==> config.mk <==
export PLATFORM = ihp-sg13g2
export DESIGN_NAME = seq_detector_param
export DESIGN_NICKNAME = d
export VERILOG_FILES = /design/src/rtl/seq_det_pkg.sv /design/src/rtl/seq_detector_param_sat_counter.sv /design/src/rtl/seq_detector_param.sv
export SDC_FILE = /design/constraint.sdc
export NUM_CORES = 1
export LEC_CHECK = 0
export BUFFER_PORTS_ARGS = -buffer_cell sg13g2_buf_2
export CAP_MARGIN = 5
export CORE_MARGIN = 30
export CORE_UTILIZATION = 61
export DETAILED_ROUTE_END_ITERATION = 10
export PLACE_DENSITY = 0.86
export SYNTH_ARGS = -nofsm -noshare
export SYNTH_HDL_FRONTEND = slang
export SYNTH_HIERARCHICAL = 1
export SYNTH_SLANG_ARGS = --single-unit
==> constraint.sdc <==
create_clock -name clk -period 2.54 [get_ports clk]
set_input_delay 0.254 -clock clk [delete_from_list [all_inputs] [get_ports clk]]
set_output_delay 0.254 -clock clk [all_outputs]
set_load 0.02 [all_outputs]
==> src/rtl/seq_det_pkg.sv <==
// Shared constants and helpers for the parametrised serial pattern detector.
// Default geometry reproduces the legacy 1010 detector.
package seq_det_pkg;

    localparam int DEF_MAX_LEN = 8;
    localparam int LEN_W = $clog2(DEF_MAX_LEN + 1);
    localparam logic [7:0] DEF_PATTERN = 8'b0000_1010;
    localparam int DEF_LEN = 4;

    // Pattern length of zero is meaningless; oversized lengths cap at the window.
    function automatic int clamp_len(input int l, input int max_len);
        int r;
        r = l;
        if (r < 1) r = 1;
        if (r > max_len) r = max_len;
        return r;
    endfunction

endpackage

==> src/rtl/seq_detector_param_sat_counter.sv <==
// Saturating up-counter with synchronous clear.
// Clear wins over a simultaneous increment.
module sat_counter #(
    parameter int CNT_W = 8
) (
    input  logic             clk,
    input  logic             rst_n,
    input  logic             inc,
    input  logic             clr,
    output logic [CNT_W-1:0] cnt
);

    // Count register: clear first, then saturating increment.
    always_ff @(posedge clk or negedge rst_n) begin
        if (!rst_n) begin
            cnt <= '0;
        end else if (clr) begin
            cnt <= '0;
        end else if (inc && (cnt != {CNT_W{1'b1}})) begin
            cnt <= cnt + 1'b1;
        end
    end

endmodule

==> src/rtl/seq_detector_param.sv <==
// Runtime-programmable serial pattern detector with registered match pulse,
// overlap/non-overlap restart and a saturating match counter.
module seq_detector_param
    import seq_det_pkg::*;
#(
    parameter int MAX_LEN = 8,
    parameter int CNT_W = 8,
    parameter logic [MAX_LEN-1:0] RST_PATTERN = MAX_LEN'(DEF_PATTERN),
    parameter int RST_LEN = DEF_LEN,
    localparam int LW = $clog2(MAX_LEN + 1)
) (
    input  logic               clk,
    input  logic               rst_n,
    input  logic               in,
    input  logic               in_valid,
    input  logic               overlap,
    input  logic               cfg_load,
    input  logic [MAX_LEN-1:0] cfg_pattern,
    input  logic [LW-1:0]      cfg_len,
    input  logic               cnt_clr,
    output logic               q,
    output logic [CNT_W-1:0]   match_count,
    output logic               busy_fill
);

    logic [MAX_LEN-1:0] window, window_d, win_shift;
    logic [MAX_LEN-1:0] pattern, pattern_d;
    logic [MAX_LEN-1:0] mask;
    logic [LW-1:0]      fill, fill_d, fill_inc;
    logic [LW-1:0]      len, len_d;
    logic               q_d;
    logic               hit;
    logic               sample;

    // Shift/compare on the post-shift window and pick next state.
    always_comb begin
        window_d  = window;
        pattern_d = pattern;
        fill_d    = fill;
        len_d     = len;
        q_d       = 1'b0;
        sample    = in_valid && !cfg_load;
        win_shift = {window[MAX_LEN-2:0], in};
        fill_inc  = (fill == LW'(MAX_LEN)) ? fill : fill + 1'b1;
        for (int i = 0; i < MAX_LEN; i++) begin
            mask[i] = (i < int'(len));
        end
        hit = (fill_inc >= len) && (((win_shift ^ pattern) & mask) == '0);
        if (cfg_load) begin
            pattern_d = cfg_pattern;
            len_d     = LW'(clamp_len(int'(cfg_len), MAX_LEN));
            window_d  = '0;
            fill_d    = '0;
        end else if (in_valid) begin
            window_d = win_shift;
            fill_d   = (hit && !overlap) ? '0 : fill_inc;
            q_d      = hit;
        end
    end

    // State and registered outputs.
    always_ff @(posedge clk or negedge rst_n) begin
        if (!rst_n) begin
            window    <= '0;
            fill      <= '0;
            pattern   <= RST_PATTERN;
            len       <= LW'(RST_LEN);
            q         <= 1'b0;
            busy_fill <= 1'b1;
        end else begin
            window    <= window_d;
            fill      <= fill_d;
            pattern   <= pattern_d;
            len       <= len_d;
            q         <= q_d;
            busy_fill <= (fill_d < len_d);
        end
    end

    sat_counter #(
        .CNT_W(CNT_W)
    ) u_cnt (
        .clk  (clk),
        .rst_n(rst_n),
        .inc  (hit && sample),
        .clr  (cnt_clr),
        .cnt  (match_count)
    );

endmodule

==> impl_metrics.tcl, run 1 <==
set metrics [dict create \
    synth_common_cells "33 x dfrbpq_1, 27 x nand2_1, 25 x a21oi_1, 20 x nor2_1, 14 x inv_1" \
    numCtsBuffers 9 \
    drive_gt1_share_pct 17.05 \
    p_leak_nw 111.1 \
    io_buffers 28 \
    fanout_violations 0 \
    routabilityCongestion 0.5169 \
    cp.required_ns 2.64 \
    vias_per_cell 6.016 \
    netlist_top_cells_area "dfrbpq_1 48%, a21oi_1 6.7%, nand2_1 5.8%" \
    relSlewSlack_pct 91.06 \
    synth_comb_area_leader "simple AND/OR/NAND/NOR gates" \
    run_status "completed" \
    grt_max_degree 9 \
    core_area_um2 5309 \
    critical_path.max_stage_delay_ns 0.24 \
    finalHoldViolCount 0 \
    synthSimpleGateAreaFrac_pct 22.12 \
    yosysTopAreaCell "dfrbpq_1" \
    ir_worst_vdd_mv 2.709 \
    cts_hold_buf 0 \
    clkSinkCount 33 \
    synth_ff_type "dfrbpq_1" \
    dr.first_iter.drc_count 56 \
    synth.most_common_cell "dfrbpq_1" \
    wl_per_cell_um 23.57 \
    drcViolationCount 0 \
    syn_inst 208 \
    syn_nets 227 \
    io_pins 29 \
    cts.clk_slew.worst_paths_ns 0.04 \
    grt_use_metal3_pct 7.242 \
    clock_path_buffers 2 \
    via_count 1552 \
    fin_skew_ns 0.005078 \
    cpMaxStageDelayCell "nand4_1" \
    area_delta_synth_final_pct 11.92 \
    ys_types 29 \
    arrival_ns 1.88 \
    grt_pass1_wl_mm 9.496 \
    antenna_found_initial 0 \
    n_fill_cell 276 \
    globalRoutemetal4Util_pct 0.1023 \
    start_kind "flop" \
    maxCapViolCount 0 \
    fp-row-count 19 \
    synth_mux_area_share_pct 5.394 \
    post-route-min-period_ns 1.781 \
    synth-compound-area-share_pct 13.96 \
    post-route-period-util_pct 70.13 \
    path_delay_family "simple AND/OR/NAND/NOR gates" \
    setup_violations 0 \
    fp.dieArea_um2 18030 \
    worst-path-buf-inv 1 \
    antennaDiodeCount 0 \
    crit_fanout 7 \
    synth.ff_latch_count 33 \
    dp_hpwl_mm 4.827 \
    fp.dieW_um 134.3 \
    crit_path_frequent_cell "mux2_1" \
    initial_utilization_pct 63.36 \
    crit_path_end_kind "flop" \
    nets 272 \
    clock_latency_ns 0.22 \
    drt_pass1_iterations 4 \
    tap_cells 0 \
    power_density_nw_per_um2 295.9 \
    postCtsSetupBuffers 0 \
    yosys_warnings 4 \
    hold_class "primary input to flop" \
    htreeDepth 3 \
    fin_cells 258 \
    ant_nets 0 \
    final_util_pct 70.92 \
    synth_xor_area_share_pct 4.747 \
    grtUsageTotal_pct 4.788 \
    cp_cell_sequence "buf_1 > mux2_1 > a21oi_1 > o21ai_1 > nand3_1 > and4_1 > nand4_1 > a21oi_2 > nand2_2 > mux2_1" \
    cts_resized 0 \
    grt_pass1_vias 1568 \
    fmax_mhz 561.4 \
    grt.overflow.total 0 \
    synth.yosys.seq_area_share_pct 48.06 \
    synth_top_area_share_pct 48.06 \
    die_y_um 134.3 \
    clock-root-buffer "buf_4" \
    cts_tree "done" \
    wirelength_mm 6.081 \
    avgSynthCellArea_um2 16.17 \
    drv_slew 0 \
    holdWs_ns 0.1677 \
    grt_most_used_layer "Metal2" \
    worstMarginPinSlew_ns 0.2241 \
    synth_area_um2 3364 \
    path_class "flop to flop" \
    rsz0062_at_grt "no" \
    setup-tns-final_ns 0 \
    use_metal2_pct 12.40 \
    post-place-cells 242 \
]
## layout make-up
type                       count  area (µm²)  area share [%]
clock buffer                   9       130.6           3.470
multi-input combinational    154        1555           41.30
timing repair buffer          41       348.4           9.253
inverter                      14       76.20           2.024
clock inverter                 7       38.10           1.012
sequential                    33        1617           42.94
## registers in the layout, summed over array words and instances, names as in the netlist
| name | cells |
|---|---|
| busy_fill | 1 |
| fill | 4 |
| window | 7 |
| q | 1 |
| pattern | 8 |
| u_cnt/cnt | 8 |
| len | 4 |
## where the power goes
group	switching [W]	total, W	internal (W)
registers	0.0000135	0.000742	0.000728
clock network	0.000123	0.000261	0.000138
logic	0.0000635	0.000111	0.0000478
## layer usage
metal / routed length [µm] / share of wire, %
Metal5: 0 / 0
Metal4: 264 / 4.3
Metal3: 2619 / 43
Metal2: 3198 / 53
## per-stage QoR
stage / cell area (µm²) / power [W] / setup WS (ns)
after floorplan: 3364 / 0.0008252 / 0.9855
after global placement: 3596 / 0.0008565 / 0.8498
after detailed placement: 3596 / 0.0008598 / 0.8006
after global routing: 3765 / 0.001154 / 0.6297
final: 3765 / 0.001114 / 0.7586
after CTS: 3765 / 0.001119 / 0.7852
## logic make-up after synthesis
kind of cell	Yosys count
AND/OR/NAND/NOR	85
AO/OA/AOI/OAI	48
flip-flops	33
buffers and inverters	21
XOR/XNOR	11
multiplexers	10
## worst paths after layout
kind                                      from           end  slack [ns]  cells past startpoint
worst min register to register       window[3]     window[4]        0.32                      2
min in group asynchronous                rst_n    pattern[1]        0.23                      1
worst max-delay path                   fill[1]  u_cnt/cnt[4]        0.76                     10
worst min-delay path            cfg_pattern[1]    pattern[1]        0.17                      2
worst max register to register         fill[1]  u_cnt/cnt[4]        0.76                     10
max in group asynchronous                rst_n     busy_fill        1.78                      3
## cell usage in the layout (no fill, tap or decap)
master    instances
a21o_1            1
a21oi_1          25
a21oi_2           1
a221oi_1          2
a22oi_1           8
and2_1            4
and3_1            2
and4_1            3
buf_1            13
buf_2            28
buf_4             9
dfrbpq_1         33
inv_1            21
mux2_1           10
nand2_1          27
nand2_2           2
nand2b_1          3
nand2b_2          1
nand3_1           4
nand4_1           2
nor2_1           20
nor2b_1           3
nor3_1            9
nor4_1            1
nor4_2            1
o21ai_1          11
or2_2             2
or3_1             1
xnor2_1           4
xor2_1            7
(Power assumes the default switching activity.)
==> inputs of run 2 (changes only) <==
--- a/config.mk
+++ b/config.mk
@@ -8,9 +8,9 @@
 export BUFFER_PORTS_ARGS = -buffer_cell sg13g2_buf_2
 export CAP_MARGIN = 5
 export CORE_MARGIN = 30
-export CORE_UTILIZATION = 61
+export CORE_UTILIZATION = 51
 export DETAILED_ROUTE_END_ITERATION = 10
-export PLACE_DENSITY = 0.86
+export PLACE_DENSITY = 0.77
 export SYNTH_ARGS = -nofsm -noshare
 export SYNTH_HDL_FRONTEND = slang
 export SYNTH_HIERARCHICAL = 1
==> constraint.sdc (replaced) <==
create_clock -name clk -period 1.6 [get_ports clk]
set_input_delay 0.16 -clock clk [delete_from_list [all_inputs] [get_ports clk]]
set_output_delay 0.16 -clock clk [all_outputs]
set_load 0.02 [all_outputs]
==> run 2 against run 1 <==
Compared with the run above: critical endpoint is now busy_fill; die area up 11%; utilization down 9.2 points; sequential share of layout area decreased by 1.8 points; sequential power increased by 59%; via count is 7.3% higher; setup slack lost 0.72 ns.
==> impl_metrics.tcl, run 2 (synthesized netlist as in run 1, its figures left out) <==
set metrics [dict create \
    run_status "completed" \
    clock_path_buffers 2 \
    final_util_pct 61.68 \
    grt_pass1_vias 1601 \
    setup-tns-final_ns 0 \
    ant_nets 0 \
    cts.clk_slew.worst_paths_ns 0.04 \
    fp-row-count 21 \
    core_area_um2 6401 \
    crit_fanout 7 \
    top_regs "pattern x8, u_cnt/cnt x8, window x7" \
    cp_cell_sequence "or2_2 > o21ai_1 > nand4_1 > buf_1 > nor4_2 > nand2_2 > a22oi_1 > a221oi_1 > or3_1" \
    grt_max_degree 9 \
    area_delta_synth_final_pct 17.37 \
    fp.dieArea_um2 19940 \
    via_count 1666 \
    grtUsageTotal_pct 4.611 \
    cp.required_ns 1.71 \
    whs_path_depth 2 \
    antenna_found_initial 0 \
    fanout_violations 0 \
    power_density_nw_per_um2 454.1 \
    grt_pass1_wl_mm 10.11 \
    numCtsBuffers 9 \
    ir_worst_vdd_mv 5.169 \
    relSlewSlack_pct 90.04 \
    antennaDiodeCount 0 \
    dp_hpwl_mm 5.010 \
    maxCapViolCount 0 \
    clock-root-buffer "buf_4" \
    io_buffers 28 \
    wl_per_cell_um 23.11 \
    r2r_cells 9 \
    finalHoldViolCount 0 \
    path_delay_family "simple AND/OR/NAND/NOR gates" \
    r2r_slack_ns 0.04 \
    critical_path.max_stage_delay_ns 0.21 \
    crit_path_end_kind "flop" \
    drv_slew 0 \
    cts_tree "done" \
    io_pins 29 \
    wl_metal4_um 201 \
    drt_pass1_iterations 4 \
    setup_violations 0 \
    path_class "flop to flop" \
    clkSinkCount 33 \
    clock_latency_ns 0.23 \
    nets 294 \
    initial_utilization_pct 52.55 \
    wl_metal2_mm 3.705 \
    route.metal3.wl_mm 2.564 \
    holdWs_ns 0.06411 \
    post-route-period-util_pct 97.79 \
    drcViolationCount 0 \
    arrival_ns 1.67 \
    finalWorstSetupSlack_ns 0.03542 \
    dr.first_iter.drc_count 109 \
    fmax_mhz 639.1 \
    worst-path-buf-inv 1 \
    worstMarginPinSlew_ns 0.2496 \
    final_cell_mix "33 x buf_1, 30 x buf_2, 29 x dfrbpq_1" \
    wirelength_mm 6.471 \
    routabilityCongestion 0.5634 \
    drive_gt1_share_pct 18.93 \
    final_common_cell "buf_1" \
    cts_hold_buf 0 \
    rsz0062_at_grt "yes" \
    p_leak_nw 169.5 \
    htreeDepth 3 \
    path_depth 9 \
    cpMaxStageDelayCell "dfrbpq_2" \
    pre_cts_slack_ns -0.04827 \
    start_kind "flop" \
    tap_cells 0 \
    fin_skew_ns 0.004403 \
    hold_class "primary input to flop" \
    vias_per_cell 5.950 \
    grt.overflow.total 0 \
    die_y_um 141.2 \
    fp.dieW_um 141.2 \
    post-route-min-period_ns 1.565 \
]
-- run 2: changes by cell type in the layout (fill, tap and decap cells not counted) --
cell      before  now
a21oi_2        1    2
a21oi_1       25   24
buf_2         28   30
dfrbpq_1      33   29
buf_1         13   33
dfrbpq_2       0    4
nor2_1        20   18
nor2_2         0    2
-- run 2: cell type report --
class | instances | area (µm²)
clock buffer | 9 | 130.6
sequential | 33 | 1624
multi-input combinational | 154 | 1568
inverter | 14 | 76.20
fill | 346 | 2453
timing repair buffer | 63 | 511.7
clock inverter | 7 | 38.10
-- run 2: where the power goes --
group	internal [W]	switching (W)	total, W
combinational	0.0000863	0.000108	0.000195
sequential	0.00116	0.0000197	0.00118
clock	0.000219	0.000201	0.000420
total	0.00146	0.000329	0.00179
-- run 2: stage by stage --
step	std cells	power [W]	area, µm²
finish	280	0.001793	3948
global route	280	0.001857	3948
CTS	275	0.001792	3894
detailed placement	253	0.001373	3678
global placement	253	0.001369	3678
floorplan	208	0.001310	3364
-- run 2: worst register-to-register path, stage by stage, from the launching register on --
cell,delay [ns]
dfrbpq_2,0.21
or2_2,0.15
o21ai_1,0.10
nand4_1,0.14
buf_1,0.11
nor4_2,0.18
nand2_2,0.13
a22oi_1,0.16
a221oi_1,0.13
or3_1,0.14
-- run 2: path summary, 6_finish.rpt --
path,startpoint,end
min in group asynchronous,rst_n,window[1]
max reg2reg,len[1],busy_fill
min,cfg_pattern[3],pattern[3]
min reg2reg,pattern[3],pattern[3]
max,len[1],busy_fill
max in group asynchronous,rst_n,busy_fill
-- run 2: timing repair --
| action | in CTS | in global routing |
|---|---|---|
| setup buffers | 6 | 6 |
| pin swaps | 4 | 12 |
| resized for setup | 1 | 6 |
| setup endpoints to repair | 5 | 7 |
-- run 2: per-layer routing --
layer / part of all wire (%) / up-vias / GRT usage (%)
Metal5: 0 / - / 0
Metal4: 3.1 / 0 / 0
Metal3: 40 / 45 / 6.781
Metal2: 57 / 736 / 12.29
Metal1: - / 885 / -
==> inputs of run 3 (changes only) <==
--- a/config.mk
+++ b/config.mk
@@ -11,6 +11,7 @@
 export CORE_UTILIZATION = 51
 export DETAILED_ROUTE_END_ITERATION = 10
 export PLACE_DENSITY = 0.77
+export SETUP_SLACK_MARGIN = 0.1
 export SYNTH_ARGS = -nofsm -noshare
 export SYNTH_HDL_FRONTEND = slang
 export SYNTH_HIERARCHICAL = 1
==> constraint.sdc (replaced) <==
create_clock -name clk -period 1.6 [get_ports clk]
set_input_delay 0.16 -clock clk [delete_from_list [all_inputs] [get_ports clk]]
set_output_delay 0.16 -clock clk [all_outputs]
set_load 0.01 [all_outputs]
==> run 3 against run 2 <==
Compared with the run above: sequential share of layout area down 1.7 points; non-clock buffer count up 10; global-route usage hardly changed; largest cell class unchanged; highest routed layer unchanged.
==> impl_metrics.tcl, run 3 (synthesized netlist as in run 1, its figures left out) <==
set metrics [dict create \
    run_status "completed" \
    io_pins 29 \
    fp-row-count 21 \
    clockPowerShare_pct 23.2 \
    post-place-cells 251 \
    fmax_mhz 641.7 \
    fp.dieW_um 141.2 \
    wl_per_cell_um 23.54 \
    grt.overflow.total 0 \
    holdWs_ns 0.07115 \
    clock-root-buffer "buf_4" \
    worstMarginPinSlew_ns 0.2140 \
    drt_pass1_iterations 4 \
    routabilityCongestion 0.4998 \
    crit_fanout 6 \
    drive_gt1_share_pct 25.17 \
    grtUsageTotal_pct 4.591 \
    post-route-period-util_pct 97.40 \
    io_buffers 28 \
    cts.clk_slew.worst_paths_ns 0.04 \
    rsz0062_at_grt "yes" \
    cts_tree "done" \
    die_y_um 141.2 \
    ant_nets 0 \
    fp.dieArea_um2 19940 \
    tap_cells 0 \
    start_kind "flop" \
    ir_worst_vdd_mv 5.479 \
    post-route-min-period_ns 1.558 \
    drv_slew 0 \
    htreeDepth 3 \
    hold_class "primary input to flop" \
    power.internal_w 0.001478 \
    clock_latency_ns 0.22 \
    final_common_cell "buf_2" \
    seqPwrFrac_pct 65.0 \
    dpl-instance-area_um2 3681 \
    clkSinkCount 33 \
    numCtsBuffers 9 \
    top_regs "pattern x8, u_cnt/cnt x8, window x7" \
    maxCapViolCount 0 \
    dr.first_iter.drc_count 79 \
    setup_violations 0 \
    final_cell_mix "36 x buf_2, 34 x buf_1, 28 x dfrbpq_1" \
    setup-tns-final_ns 0 \
    finalHoldViolCount 0 \
    comb_power_share_pct 11.8 \
    grt_max_degree 9 \
    cp.required_ns 1.70 \
    grt_pass1_wl_mm 10.09 \
    p_sw_w 0.0003336 \
    dp_hpwl_mm 5.063 \
    fin_cells 290 \
    antenna_found_initial 0 \
    switching_share_pct 18.42 \
    wirelength_mm 6.826 \
    relSlewSlack_pct 91.47 \
    fanout_violations 0 \
    clock_path_buffers 2 \
    crit_path_end_kind "flop" \
    fin_skew_ns 0.005593 \
    area_delta_synth_final_pct 22.49 \
    cts_hold_buf 0 \
    drcViolationCount 0 \
    core_area_um2 6401 \
    p_total_w 0.001812 \
    antennaDiodeCount 0 \
    grt_pass1_vias 1610 \
    p_leak_nw 163.2 \
    power_density_nw_per_um2 439.7 \
    via_count 1690 \
    vias_per_cell 5.828 \
    path_class "flop to flop" \
    initial_utilization_pct 52.55 \
    fin_area_um2 4121 \
    arrival_ns 1.66 \
    nets 304 \
]
==> run 3: cell types whose count changed in the layout (fill, tap and decap cells not counted), moves of 2 or more <==
cell     before  now
buf_2        30   36
a21oi_1      24   19
a21oi_2       2    7
buf_8         0    2
nand2_1      27   25
nand2_2       2    4
==> run 3: area by class of cell <==
class	count	area (µm²)
fill	339	2281
clock inverter	7	38.10
timing repair buffer	73	635.0
multi-input combinational	154	1615
clock buffer	9	130.6
sequential	33	1626
inverter	14	76.20
==> run 3: worst paths after layout <==
check | from | end | slack [ns] | depth (start not counted)
worst max-delay path | len[1] | busy_fill | 0.04 | 8
worst min-delay path | cfg_pattern[1] | pattern[1] | 0.07 | 2
worst max register to register | len[1] | busy_fill | 0.04 | 8
worst min register to register | window[6] | window[6] | 0.33 | 2
max in group asynchronous | rst_n | window[1] | 1.12 | 2
min in group asynchronous | rst_n | u_cnt/cnt[2] | 0.19 | 1
==> run 3: metal layers <==
metal | global-route usage, % | wire length [µm]
Metal2 | 12.84 | 4166
Metal3 | 6.210 | 2541
Metal4 | 0.09189 | 118
Metal5 | 0 | 0
==> run 3: critical path, cell delays in order, from the launching register on <==
cell and delay, ns:
dfrbpq_2 0.21, or2_2 0.14, o21ai_1 0.08, nand4_1 0.19, nor4_2 0.21, nand2_2 0.12
a22oi_1 0.17, a221oi_1 0.13, or3_1 0.18
==> run 3: power by group through the flow <==
stage,Sequential [W],Clock (W),Combinational [W]
after floorplan,0.00118,0,0.000123
after global placement,0.00119,0,0.000184
after detailed placement,0.00119,0,0.000187
after CTS,0.00118,0.000427,0.000197
after global routing,0.00118,0.000461,0.000233
final,0.00118,0.000420,0.000215
==> run 3: repair_timing <==
item / in CTS / in global routing
gates resized for setup: 6 / 19
setup buffers: 14 / 9
pin swaps: 9 / 15
endpoints found under the setup margin: 6 / 9
==> run 3: per-stage QoR <==
stage                     worst slack (ns)  util [%]
after global placement             0.04362     57.51
after CTS                          0.09250     62.10
after global routing              -0.04349     64.37
final                              0.04154     64.37
after detailed placement          0.003608     57.51
after floorplan                     0.1011         -
